$ cat config.mk
export PLATFORM = asap7
export DESIGN_NAME = e300_arty_devkit_chip
export DESIGN_NICKNAME = d
export VERILOG_FILES = /design/src/rtl/e300_arty_devkit_chip.sv
export SDC_FILE = /design/constraint.sdc
export NUM_CORES = 1
export LEC_CHECK = 0
export ABC_AREA = 1
export BUFFER_PORTS_ARGS = -buffer_cell BUFx4_ASAP7_75t_R
export CAP_MARGIN = 20
export CORE_MARGIN = 0.75
export CORE_UTILIZATION = 47
export CORNER = BC
export DETAILED_ROUTE_END_ITERATION = 7
export PLACE_DENSITY = 0.62
export SYNTH_ARGS = -nofsm -noshare
export SYNTH_HDL_FRONTEND = slang
export SYNTH_SLANG_ARGS = --single-unit
$ cat constraint.sdc
# times in ps, capacitances in fF
create_clock -name cpu_clock -period 230 [get_ports cpu_clock]
set_clock_uncertainty 10 [all_clocks]
set_input_delay 23 -clock cpu_clock [delete_from_list [all_inputs] [get_ports cpu_clock]]
set_output_delay 23 -clock cpu_clock [all_outputs]
set_load 3 [all_outputs]
$ cat src/rtl/e300_arty_devkit_chip.sv
// E300 Arty dev-kit chip top: reset merge and synchronizers, boot banner over
// UART TX (8N1), boot-done flag and status LEDs.
`timescale 1ns/1ps

module e300_arty_devkit_chip #(
    parameter int unsigned UART_DIV   = 579,
    parameter int unsigned BOOT_DELAY = 16,
    parameter int unsigned HB_DIV     = 100000
) (
    input  logic       cpu_clock,
    input  logic       cpu_rst_n,
    input  logic       jtag_rst_n,
    output logic       uart_tx,
    output logic       boot_done,
    output logic [3:0] led
);

    localparam int unsigned DIV_W = $clog2(UART_DIV);
    localparam int unsigned DLY_W = $clog2(BOOT_DELAY + 1);
    localparam int unsigned HB_W  = $clog2(HB_DIV);
    localparam logic [3:0]  LAST_IDX = 4'd13;
    localparam logic [3:0]  STOP_BIT = 4'd9;
    localparam logic [3:0]  LAST_DATA_BIT = 4'd8;

    typedef enum logic [1:0] {
        ST_DELAY = 2'd0,
        ST_SEND  = 2'd1,
        ST_DONE  = 2'd2
    } state_t;

    // Banner ROM: "E300 BOOT OK\r\n"
    function automatic logic [7:0] banner_byte(input logic [3:0] idx);
        case (idx)
            4'd0:    banner_byte = 8'h45;
            4'd1:    banner_byte = 8'h33;
            4'd2:    banner_byte = 8'h30;
            4'd3:    banner_byte = 8'h30;
            4'd4:    banner_byte = 8'h20;
            4'd5:    banner_byte = 8'h42;
            4'd6:    banner_byte = 8'h4F;
            4'd7:    banner_byte = 8'h4F;
            4'd8:    banner_byte = 8'h54;
            4'd9:    banner_byte = 8'h20;
            4'd10:   banner_byte = 8'h4F;
            4'd11:   banner_byte = 8'h4B;
            4'd12:   banner_byte = 8'h0D;
            4'd13:   banner_byte = 8'h0A;
            default: banner_byte = 8'h00;
        endcase
    endfunction

    logic             w_rst_n_raw;
    logic             w_rst_n_int;
    logic [7:0]       w_byte;
    logic [1:0]       r_rst_sync;
    logic [1:0]       r_jtag_sync;

    state_t           r_state;
    logic [DLY_W-1:0] r_dly;
    logic [DIV_W-1:0] r_div;
    logic [3:0]       r_bit;
    logic [3:0]       r_idx;
    logic             r_tx;
    logic             r_busy;
    logic             r_done;

    logic [HB_W-1:0]  r_hb;
    logic             r_hb_led;

    assign w_rst_n_raw = cpu_rst_n & jtag_rst_n;
    assign w_rst_n_int = r_rst_sync[1];
    assign w_byte      = banner_byte(r_idx);

    // Merged reset: asynchronous assertion, two-flop synchronized release
    always_ff @(posedge cpu_clock or negedge w_rst_n_raw) begin
        if (!w_rst_n_raw) begin
            r_rst_sync <= 2'b00;
        end else begin
            r_rst_sync <= {r_rst_sync[0], 1'b1};
        end
    end

    // JTAG-domain release indicator, reset only by jtag_rst_n
    always_ff @(posedge cpu_clock or negedge jtag_rst_n) begin
        if (!jtag_rst_n) begin
            r_jtag_sync <= 2'b00;
        end else begin
            r_jtag_sync <= {r_jtag_sync[0], 1'b1};
        end
    end

    // Boot FSM: delay, then back-to-back banner frames, then terminal done
    always_ff @(posedge cpu_clock or negedge w_rst_n_int) begin
        if (!w_rst_n_int) begin
            r_state <= ST_DELAY;
            r_dly   <= '0;
            r_div   <= '0;
            r_bit   <= '0;
            r_idx   <= '0;
            r_tx    <= 1'b1;
            r_busy  <= 1'b0;
            r_done  <= 1'b0;
        end else begin
            case (r_state)
                ST_DELAY: begin
                    if (r_dly == DLY_W'(BOOT_DELAY - 1)) begin
                        r_state <= ST_SEND;
                        r_idx   <= '0;
                        r_bit   <= '0;
                        r_div   <= '0;
                        r_tx    <= 1'b0;
                        r_busy  <= 1'b1;
                    end else begin
                        r_dly <= r_dly + DLY_W'(1);
                    end
                end
                ST_SEND: begin
                    if (r_div == DIV_W'(UART_DIV - 1)) begin
                        r_div <= '0;
                        if (r_bit == STOP_BIT) begin
                            if (r_idx == LAST_IDX) begin
                                r_state <= ST_DONE;
                                r_tx    <= 1'b1;
                                r_busy  <= 1'b0;
                                r_done  <= 1'b1;
                            end else begin
                                // Next start bit follows the stop bit directly
                                r_idx <= r_idx + 4'd1;
                                r_bit <= '0;
                                r_tx  <= 1'b0;
                            end
                        end else begin
                            // r_bit 0..7 moves onto data bit r_bit; 8 moves onto stop
                            r_bit <= r_bit + 4'd1;
                            r_tx  <= (r_bit == LAST_DATA_BIT) ? 1'b1 : w_byte[r_bit[2:0]];
                        end
                    end else begin
                        r_div <= r_div + DIV_W'(1);
                    end
                end
                ST_DONE: begin
                    r_tx   <= 1'b1;
                    r_busy <= 1'b0;
                    r_done <= 1'b1;
                end
                default: begin
                    r_state <= ST_DELAY;
                    r_tx    <= 1'b1;
                    r_busy  <= 1'b0;
                    r_done  <= 1'b0;
                end
            endcase
        end
    end

    // Heartbeat: toggle the LED every HB_DIV cycles
    always_ff @(posedge cpu_clock or negedge w_rst_n_int) begin
        if (!w_rst_n_int) begin
            r_hb     <= '0;
            r_hb_led <= 1'b0;
        end else if (r_hb == HB_W'(HB_DIV - 1)) begin
            r_hb     <= '0;
            r_hb_led <= ~r_hb_led;
        end else begin
            r_hb <= r_hb + HB_W'(1);
        end
    end

    assign uart_tx   = r_tx;
    assign boot_done = r_done;
    assign led       = {r_done, r_busy, r_jtag_sync[1], r_hb_led};

endmodule

==> results of run 1 <==
[flip-flops by register name, summed over array words and instances, names as in the netlist]
signal,flops
r_jtag_sync,2
r_dly,5
r_div,10
r_hb,17
r_idx,4
r_rst_sync,2
r_busy,1
r_hb_led,1
r_state,2
boot_done,1
uart_tx,1
r_bit,4
[metrics by stage]
| step | utilization | instances | cell area [µm²] | hold WS [ps] |
|---|---|---|---|---|
| 4_1_cts | 0.544 | 463 | 51.6 | 6.27 |
| 6_report | 0.544 | 463 | 51.6 | 8.47 |
| 2_1_floorplan | - | 367 | 47.7 | -3.90 |
| 5_1_grt | 0.544 | 463 | 51.6 | 4.46 |
| 3_3_place_gp | 0.530 | 448 | 50.4 | 10.3 |
| 3_5_place_dp | 0.530 | 448 | 50.4 | 10.5 |
[worst paths after layout]
| kind | start | endpoint | slack (ps) | cells after the start |
|---|---|---|---|---|
| worst min register to register | r_rst_sync[1] | r_bit[3] | 19 | 1 |
| worst max register to register | r_dly[1] | r_idx[3] | 19 | 9 |
| max in group asynchronous | r_rst_sync[1] | r_div[0] | 115 | 2 |
| worst max-delay path | r_dly[1] | r_idx[3] | 19 | 9 |
| worst min-delay path | jtag_rst_n | r_jtag_sync[1] | 8 | 5 |
| min in group cpu_clock | r_jtag_sync[0] | r_jtag_sync[1] | 22 | 1 |
[power by group through the flow]
stage	Combinational [W]	Sequential [W]	Clock (W)
2_1_floorplan	0.0000141	0.000214	0
3_3_place_gp	0.0000174	0.000213	0
3_5_place_dp	0.0000175	0.000213	0
4_1_cts	0.0000200	0.000207	0.000179
5_1_grt	0.0000220	0.000207	0.000189
6_report	0.0000201	0.000207	0.000175
[what timing repair did]
item | 4_1_cts | 5_1_grt
setup buffers | 0 | 0
hold buffers | 7 | 0
hold endpoints to repair | 4 | 0
[cell type report]
type	count	share of cell area
Clock buffer	7	0.0130
Clock inverter	1	0.00198
Inverter	52	0.0480
Multi-Input combinational cell	201	0.438
Sequential cell	50	0.367
Tap cell	72	0.0407
Tie cell	52	0.0440
Timing Repair Buffer	28	0.0477
[layout by cell type, fill, tap and decap left out, drive strengths merged, types with 2 or more instances in the layout]
| master | count |
|---|---|
| AO22 | 6 |
| NOR2 | 34 |
| AOI211 | 2 |
| INV | 53 |
| AOI21 | 14 |
| AND2 | 17 |
| AND5 | 2 |
| OR4 | 3 |
| AO21 | 12 |
| AND3 | 11 |
| TIEHI | 52 |
| OAI21 | 18 |
| OA21 | 8 |
| BUF | 35 |
| DFFASRHQN | 50 |
| AND4 | 3 |
| NAND2 | 36 |
| XOR2 | 19 |
| NAND3 | 13 |
[cells by family (layout without fill, tap and decap cells)]
logic type	after synthesis	after routing	share of synthesized area
DFF	50	50	0.417
and+or+nand+nor	120	120	0.275
xor gates and xnor gates	20	20	0.0706
AOI/OAI and AO/OA	61	61	0.152
buffers and inverters	64	88	0.0847
other	1	52	0.000962
[per-layer routing]
layer  vias up  GRT usage  share of wire
M3          61      0.130           0.48
M1        1091          -              -
M6           0          0              0
M5           0     0.0143          0.013
M4           9     0.0174          0.044
M7           -          0              0
M2        1523      0.167           0.46
[tightest hold or removal path: stages]
cell and delay (ps):
BUFx2_ASAP7_75t_R 10, BUFx2_ASAP7_75t_R 11, BUFx2_ASAP7_75t_R 11, BUFx4_ASAP7_75t_R 16
BUFx2_ASAP7_75t_R 14
==> qor.yml, run 1 <==
cells_and_area:
  combined_area_of_the_multi_input_logic_cells_um2: 22.6
  syn2layout_area_growth_pct: 13.6
  insertedDiodeCount: 0
  layout-drive-gt1-share: 0.261
  sequential_cell_area_in_the_final_layout_um2: 19.0
  design.final.nets: 393
  final.fill_count: 503
yosys:
  synth_top_flop_cell: "DFFASRHQNx1_ASAP7_75t_R"
  synth.cell_area_um2: 45.4
  syn_avg_cell_area_um2: 0.144
  ys_seq_area_frac: 0.417
  postSynthRegisterBits: 50
  synthDominantCellAreaShare: 0.417
  share_of_flip_flops_with_an_asynchronous_set_or_reset: 1.00
  synthesis.yosys.warnings: 1
  post_synth_inst_count: 316
  yosysTopAreaCell: "DFFASRHQNx1_ASAP7_75t_R"
  yosys-top-cells-area: "DFFASRHQNx1_ASAP7_75t_R 42%, XOR2x2_ASAP7_75t_R 6.7%, NOR2x1_ASAP7_75t_R 6.0%"
  synth_cell_type_count: 34
  synth.most_common_cell: "DFFASRHQNx1_ASAP7_75t_R"
  post_synth_most_frequent_cells: "50 x DFFASRHQNx1_ASAP7_75t_R, 44 x INVx1_ASAP7_75t_R, 31 x NOR2x1_ASAP7_75t_R"
drt:
  dr.first_iter.drc_count: 48
  routed-wl-m3_um: 295
  m4_wirelength_um: 27
  average_wire_per_standard_cell_um: 1.34
  wirelength_m2_um: 287
  antenna_violating_nets_post_route: 0
  drt_first_pass_iters: 2
  route.detailed.vias_per_inst: 5.80
  postRouteWirelength_um: 619
  via_count: 2684
  post-route-drc-count: 0
placement:
  gp_congestion: 0.513
  place.port_buffers: 8
  placement.setup.worst_slack_ps: 23.6
  dp_hpwl_um: 492
clocking:
  clkTransAtPathRegs_ps: 32
  worstSkewPairLatency_ps: 42
  htree_num_levels: 2
  cts_tree: "built"
  tritoncts_num_sinks: 50
  cts.repair.resized: 0
  tritoncts_buffers: 5
  clock_root_buffer_master: "BUFx2_ASAP7_75t_R"
  clockBufferDepth: 2
critical_path:
  worstPathMaxFanout: 9
  critPathBufInv: 3
  critical_path_class: "reg -> reg"
  critPathRequiredTime_ps: 249
  cp_slowest_cell: "DFFASRHQNx1_ASAP7_75t_R"
  start_kind: "flip-flop"
  cpLargestDelayFamily: "simple AND/OR/NAND/NOR gates"
  critical-path-top-cell-by-count: "NAND2x2_ASAP7_75t_R"
  critPathArrivalTime_ps: 231
  crit_path_cell_trace: "INVx1 -> AND3x4 -> NAND2x2 -> NAND2x2 -> INVx2 -> NOR2x2 -> BUFx3 -> NAND3x1 -> NAND2x2"
  crit_path_max_incr_delay_ps: 47
  critical_path.endpoint_type: "flip-flop"
timing:
  worst_slew_margin_relative_to_its_limit: 0.684
  timing_worst_slew_pin_value_ps: 101
  rsz_0062_raised_after_global_routing: "no"
  fin_crit_ps: 211
  max_freq_mhz: 4730
  hold_violations: 0
  final.setup.worst_slack_ps: 18.6
  setup_viol: 0
  final_layout_setup_total_negative_slack_ps: 0
  timing.final.max_slew_violations: 0
  final_clock_period_utilization_by_the_worst_path: 0.919
power:
  p_sw_w: 0.000122
  sequentialPowerShare: 0.514
  comb_power_share: 0.050
  power.internal_w: 0.000280
  power_leakage_nw: 28.0
  power_w: 0.000402
  clockPowerShare: 0.436
  switching_share: 0.304
  power_density_nw_per_um2: 7780
  vdd_drop_max_mv: 2.78
grt:
  via_count_of_the_first_global_routing_pass: 2569
  gr-usage-all-layers: 0.0671
  grt_overflow_total: 0
  largest_net_degree_at_the_start_of_global_routing: 42
  grt_pass1_wl_um: 1120
floorplanning:
  floorplan.io_pins: 9
  chipHeight_um: 11.3
  design.core.area_um2: 95.0
  die_area_um2: 128
  horizontal_die_dimension_um: 11.3
  starting_utilization_of_the_core_area: 0.478
  row_count: 36
min_path:
  min-delay-path-class: "in -> async"
outcome:
  outcome: "finished, final reports clean"
flow_run:
  max_cap_viol_count: 0
Power figures use the tool's default switching activity.
==> inputs of run 2 (changes only) <==
- GPL_TIMING_DRIVEN: default -> 0
==> qor.yml, run 2 (same netlist as run 1, synthesis figures left out) <==
timing:
  worst_slew_margin_relative_to_its_limit: 0.779
  fin_worst_hold_slack_ps: 4.16
  final.setup.worst_slack_ps: 9.74
  timing_worst_slew_pin_value_ps: 70.8
  final_clock_period_utilization_by_the_worst_path: 0.958
  rsz_0062_raised_after_global_routing: "no"
  max_freq_mhz: 4540
  setup_viol: 0
  timing.final.max_slew_violations: 0
  final_layout_setup_total_negative_slack_ps: 0
  hold_violations: 0
  fin_crit_ps: 220
cells_and_area:
  syn2layout_area_growth_pct: 16.1
  mostFrequentLayoutCells: "52 x TIEHIx1_ASAP7_75t_R, 50 x DFFASRHQNx1_ASAP7_75t_R, 44 x INVx1_ASAP7_75t_R"
  largest_register_ff_count: 17
  insertedDiodeCount: 0
  mostFrequentLayoutCell: "TIEHIx1_ASAP7_75t_R"
  final.fill_count: 517
  top_register: "r_hb"
  layout-drive-gt1-share: 0.268
  design.final.nets: 397
  post_layout_nonfiller_instances: 467
  largest_registers: "r_hb: 17 flops, r_div: 10 flops, r_dly: 5 flops"
critical_path:
  critPathArrivalTime_ps: 241
  critical_path_class: "reg -> reg"
  start_kind: "flip-flop"
  worstPathMaxFanout: 5
  critical_path.endpoint_type: "flip-flop"
  rrSetupSlack_ps: 10
  critPathRequiredTime_ps: 251
grt:
  largest_net_degree_at_the_start_of_global_routing: 22
  grt_overflow_total: 0
  grt_pass1_wl_um: 1120
  via_count_of_the_first_global_routing_pass: 2567
  gr-usage-all-layers: 0.0666
clocking:
  cts_tree: "built"
  htree_num_levels: 2
  worstSkewPairLatency_ps: 45
  tritoncts_buffers: 5
  tritoncts_num_sinks: 50
  clkTransAtPathRegs_ps: 40
  clockBufferDepth: 2
  cts.repair.resized: 0
  clock_root_buffer_master: "BUFx2_ASAP7_75t_R"
power:
  switching_share: 0.353
  clockPowerShare: 0.424
  power_w: 0.000400
  sequentialPowerShare: 0.517
  vdd_drop_max_mv: 4.02
  p_sw_w: 0.000141
  power.internal_w: 0.000259
  power_leakage_nw: 29.4
  power_density_nw_per_um2: 7580
  comb_power_share: 0.059
placement:
  gp_congestion: 0.502
  dp_hpwl_um: 487
  post-place-cells: 449
  place.port_buffers: 8
  placement.setup.worst_slack_ps: 14.9
drt:
  post-route-drc-count: 0
  postRouteWirelength_um: 627
  m4_wirelength_um: 31
  routed-wl-m3_um: 311
  drt_first_pass_iters: 2
  route.detailed.vias_per_inst: 5.79
  dr.first_iter.drc_count: 62
  wirelength_m2_um: 277
  average_wire_per_standard_cell_um: 1.34
  antenna_violating_nets_post_route: 0
  via_count: 2706
floorplanning:
  die_area_um2: 128
  row_count: 36
  chipHeight_um: 11.3
  design.core.area_um2: 95.0
  floorplan.io_pins: 9
  horizontal_die_dimension_um: 11.3
  starting_utilization_of_the_core_area: 0.478
min_path:
  min-delay-path-class: "in -> async"
outcome:
  outcome: "finished, final reports clean"
flow_run:
  max_cap_viol_count: 0
-- run 2: cell count changes in the layout (fill, tap and decap cells not counted) --
cell,delta
BUFx6f_ASAP7_75t_R,+1
BUFx3_ASAP7_75t_R,-7
CKINVDCx6p67_ASAP7_75t_R,+1
BUFx12f_ASAP7_75t_R,+3
INVx5_ASAP7_75t_R,+1
BUFx2_ASAP7_75t_R,+5
-- run 2: power groups by stage --
stage,combinational (W),sequential [W],clock [W]
6_report,0.0000236,0.000207,0.000170
5_1_grt,0.0000255,0.000207,0.000182
4_1_cts,0.0000235,0.000207,0.000173
3_5_place_dp,0.0000209,0.000213,0
3_3_place_gp,0.0000173,0.000214,0
2_1_floorplan,0.0000141,0.000214,0
-- run 2: what timing repair did --
item	CTS	global route
setup buffers	0	3
endpoints found under the hold margin	4	0
hold buffers	7	0
setup endpoints to repair	0	5
-- run 2: per-stage QoR --
| stage | cell area, µm² | utilization |
|---|---|---|
| final | 52.8 | 0.556 |
| after floorplan | 47.7 | - |
| after global routing | 52.8 | 0.556 |
| after global placement | 50.6 | 0.533 |
| after CTS | 52.5 | 0.553 |
| after detailed placement | 51.1 | 0.538 |
-- run 2: critical path, stage by stage (launching register included) --
cell	delay, ps
DFFASRHQNx1_ASAP7_75t_R	69
INVx5_ASAP7_75t_R	13
NOR2x2_ASAP7_75t_R	13
AO21x2_ASAP7_75t_R	24
INVx3_ASAP7_75t_R	7
AO21x2_ASAP7_75t_R	19
BUFx6f_ASAP7_75t_R	15
NOR2x2_ASAP7_75t_R	14
NAND3x1_ASAP7_75t_R	12
NAND2x2_ASAP7_75t_R	10
-- run 2: final timing paths --
| kind | start | end | cells past startpoint |
|---|---|---|---|
| min in group cpu_clock | r_rst_sync[0] | r_rst_sync[1] | 1 |
| max reg2reg | r_bit[1] | r_idx[2] | 9 |
| min reg2reg | r_rst_sync[0] | r_rst_sync[1] | 1 |
| max | r_bit[1] | r_idx[2] | 9 |
| max in group asynchronous | r_rst_sync[1] | r_idx[0] | 3 |
| min | jtag_rst_n | r_jtag_sync[0] | 5 |
-- run 2: final cells by class --
type                    instances  area, µm²  area share
plain buffers                  12       1.37      0.0260
repair buffers                 20       2.08      0.0395
inverters                      52       2.48      0.0470
clock buffers                   5      0.365     0.00691
well taps                      72       2.10      0.0398
flip-flops and latches         50       19.0       0.359
clock inverters                 3      0.554      0.0105
tie cells                      52       2.27      0.0431
multi-input cells             201       22.6       0.428
-- run 2: layer usage --
layer  part of all wire  GRT usage
M2                 0.44      0.164
M7                    0          0
M6                    0          0
M4                0.049     0.0148
M3                 0.50      0.134
M5                0.011     0.0130
==> inputs of run 3 (changes only) <==
- CTS_CLUSTER_SIZE: default -> 8
- PLACE_DENSITY: 0.62 -> 0.66
==> qor.yml, run 3 (same netlist as run 1, synthesis figures left out) <==
outcome:
  outcome: "finished, final reports clean"
power:
  vdd_drop_max_mv: 3.11
  power_leakage_nw: 28.9
  power_density_nw_per_um2: 7250
critical_path:
  worstPathMaxFanout: 5
  cpLargestDelayFamily: "flip-flops"
  critPathBufInv: 3
  critical_path_class: "reg -> reg"
  rrSetupSlack_ps: 9
  crit_path_max_incr_delay_ps: 69
  reg2reg_to: "r_idx[1]"
  critical_path.endpoint_type: "flip-flop"
  critical_path.reg2reg.startpoint: "r_bit[1]"
  start_kind: "flip-flop"
  crit_path_cell_trace: "INVx5 -> NOR2x2 -> AO21x2 -> INVx3 -> AO21x2 -> BUFx6f -> NOR2x2 -> NAND3x1 -> NAND2x2"
  path_depth: 9
  setup.worst_path.start: "r_bit[1]"
  rr_worst_depth: 9
  cp_slowest_cell: "DFFASRHQNx1_ASAP7_75t_R"
  critPathRequiredTime_ps: 248
  critPathArrivalTime_ps: 240
  critical_path.endpoint: "r_idx[1]"
timing:
  final.setup.worst_slack_ps: 8.74
  fin_crit_ps: 221
  final_layout_setup_total_negative_slack_ps: 0
  max_freq_mhz: 4520
  setup_viol: 0
  final_clock_period_utilization_by_the_worst_path: 0.962
  timing_worst_slew_pin_value_ps: 67.1
  rsz_0062_raised_after_global_routing: "no"
  hold_violations: 0
  worst_slew_margin_relative_to_its_limit: 0.790
  timing.final.max_slew_violations: 0
cells_and_area:
  syn2layout_area_growth_pct: 14.9
  mostFrequentLayoutCells: "52 x TIEHIx1_ASAP7_75t_R, 50 x DFFASRHQNx1_ASAP7_75t_R, 44 x INVx1_ASAP7_75t_R"
  insertedDiodeCount: 0
  design.final.nets: 394
  largest_register_ff_count: 17
  largest_registers: "r_hb: 17 flops, r_div: 10 flops, r_dly: 5 flops"
  post_layout_nonfiller_instances: 464
  mostFrequentLayoutCell: "TIEHIx1_ASAP7_75t_R"
  layout-drive-gt1-share: 0.263
  top_register: "r_hb"
placement:
  dp_hpwl_um: 490
  place.port_buffers: 8
  post-place-cells: 449
  gp_congestion: 0.535
  placement.setup.worst_slack_ps: 15.4
grt:
  largest_net_degree_at_the_start_of_global_routing: 23
  via_count_of_the_first_global_routing_pass: 2585
  grt_pass1_wl_um: 1140
  gr-usage-all-layers: 0.0683
  grt_overflow_total: 0
clocking:
  clock_root_buffer_master: "BUFx2_ASAP7_75t_R"
  htree_num_levels: 2
  cts_tree: "built"
  tritoncts_buffers: 5
  tritoncts_num_sinks: 50
  worstSkewPairLatency_ps: 43
  clkTransAtPathRegs_ps: 33
  clockBufferDepth: 2
floorplanning:
  die_area_um2: 128
  row_count: 36
  floorplan.io_pins: 9
  starting_utilization_of_the_core_area: 0.478
  horizontal_die_dimension_um: 11.3
  chipHeight_um: 11.3
  design.core.area_um2: 95.0
flow_run:
  max_cap_viol_count: 0
drt:
  antenna_violating_nets_post_route: 0
  via_count: 2679
  drt_first_pass_iters: 4
  dr.first_iter.drc_count: 63
  route.detailed.vias_per_inst: 5.77
  wirelength_m2_um: 282
  postRouteWirelength_um: 630
  m4_wirelength_um: 25
  routed-wl-m3_um: 315
  average_wire_per_standard_cell_um: 1.36
  post-route-drc-count: 0
min_path:
  min-delay-path-class: "in -> async"
==> run 3: changes by cell type in the layout (fill, tap and decap cells not counted), sizes merged <==
cell | previous run | this run
BUF | 37 | 35
CKINVDC | 1 | 0
==> run 3: what timing repair did <==
item	CTS	global route
gates resized for setup	0	0
hold endpoints to repair	4	0
hold buffers	7	0
setup endpoints to repair	0	0
setup buffers	0	0
==> run 3: layout make-up <==
cell class                 count  area [µm²]
clock inverter                 2       0.160
buffer                        12        1.37
timing repair buffer          17        1.82
fill                         519        42.8
sequential                    50        19.0
tie                           52        2.27
clock buffer                   6       0.437
multi-input combinational    201        22.6
inverter                      52        2.48
tap                           72        2.10
==> run 3: how the worst min path moves through the flow <==
stage / end / start / cells past startpoint
after floorplan: r_jtag_sync[0] / jtag_rst_n / 0
after detailed placement: r_jtag_sync[0] / jtag_rst_n / 1
after CTS: r_jtag_sync[0] / jtag_rst_n / 5
after global placement: r_jtag_sync[0] / jtag_rst_n / 1
final: r_jtag_sync[1] / jtag_rst_n / 5
after global routing: r_jtag_sync[0] / jtag_rst_n / 5
==> run 3: stage by stage <==
stage	instance area, µm²	hold WS [ps]	utilization	total power (W)
6_report	52.2	8.25	0.549	0.000378
5_1_grt	52.2	4.56	0.549	0.000394
4_1_cts	52.2	6.07	0.549	0.000383
3_5_place_dp	51.1	10.4	0.538	0.000234
3_3_place_gp	50.6	10.3	0.533	0.000231
2_1_floorplan	47.7	-3.90	-	0.000228
==> run 3: where the power goes <==
group	internal (W)	switching, W	leakage (nW)
clock network	0.0000409	0.000107	0.375
logic	0.00000737	0.0000161	23.1
registers	0.000206	0.000000396	5.40
==> run 3: tightest hold or removal path, stage by stage <==
cell               delay (ps)
BUFx2_ASAP7_75t_R          10
BUFx2_ASAP7_75t_R          12
BUFx2_ASAP7_75t_R          11
BUFx4_ASAP7_75t_R          16
BUFx2_ASAP7_75t_R          14
==> run 3: layer usage <==
| metal | global-route usage | vias to the layer above | part of all wire |
|---|---|---|---|
| M6 | 0 | 0 | 0 |
| M2 | 0.170 | 1527 | 0.45 |
| M7 | 0 | - | 0 |
| M1 | - | 1093 | - |
| M5 | 0.0113 | 0 | 0.011 |
| M3 | 0.136 | 51 | 0.50 |
| M4 | 0.0174 | 8 | 0.040 |
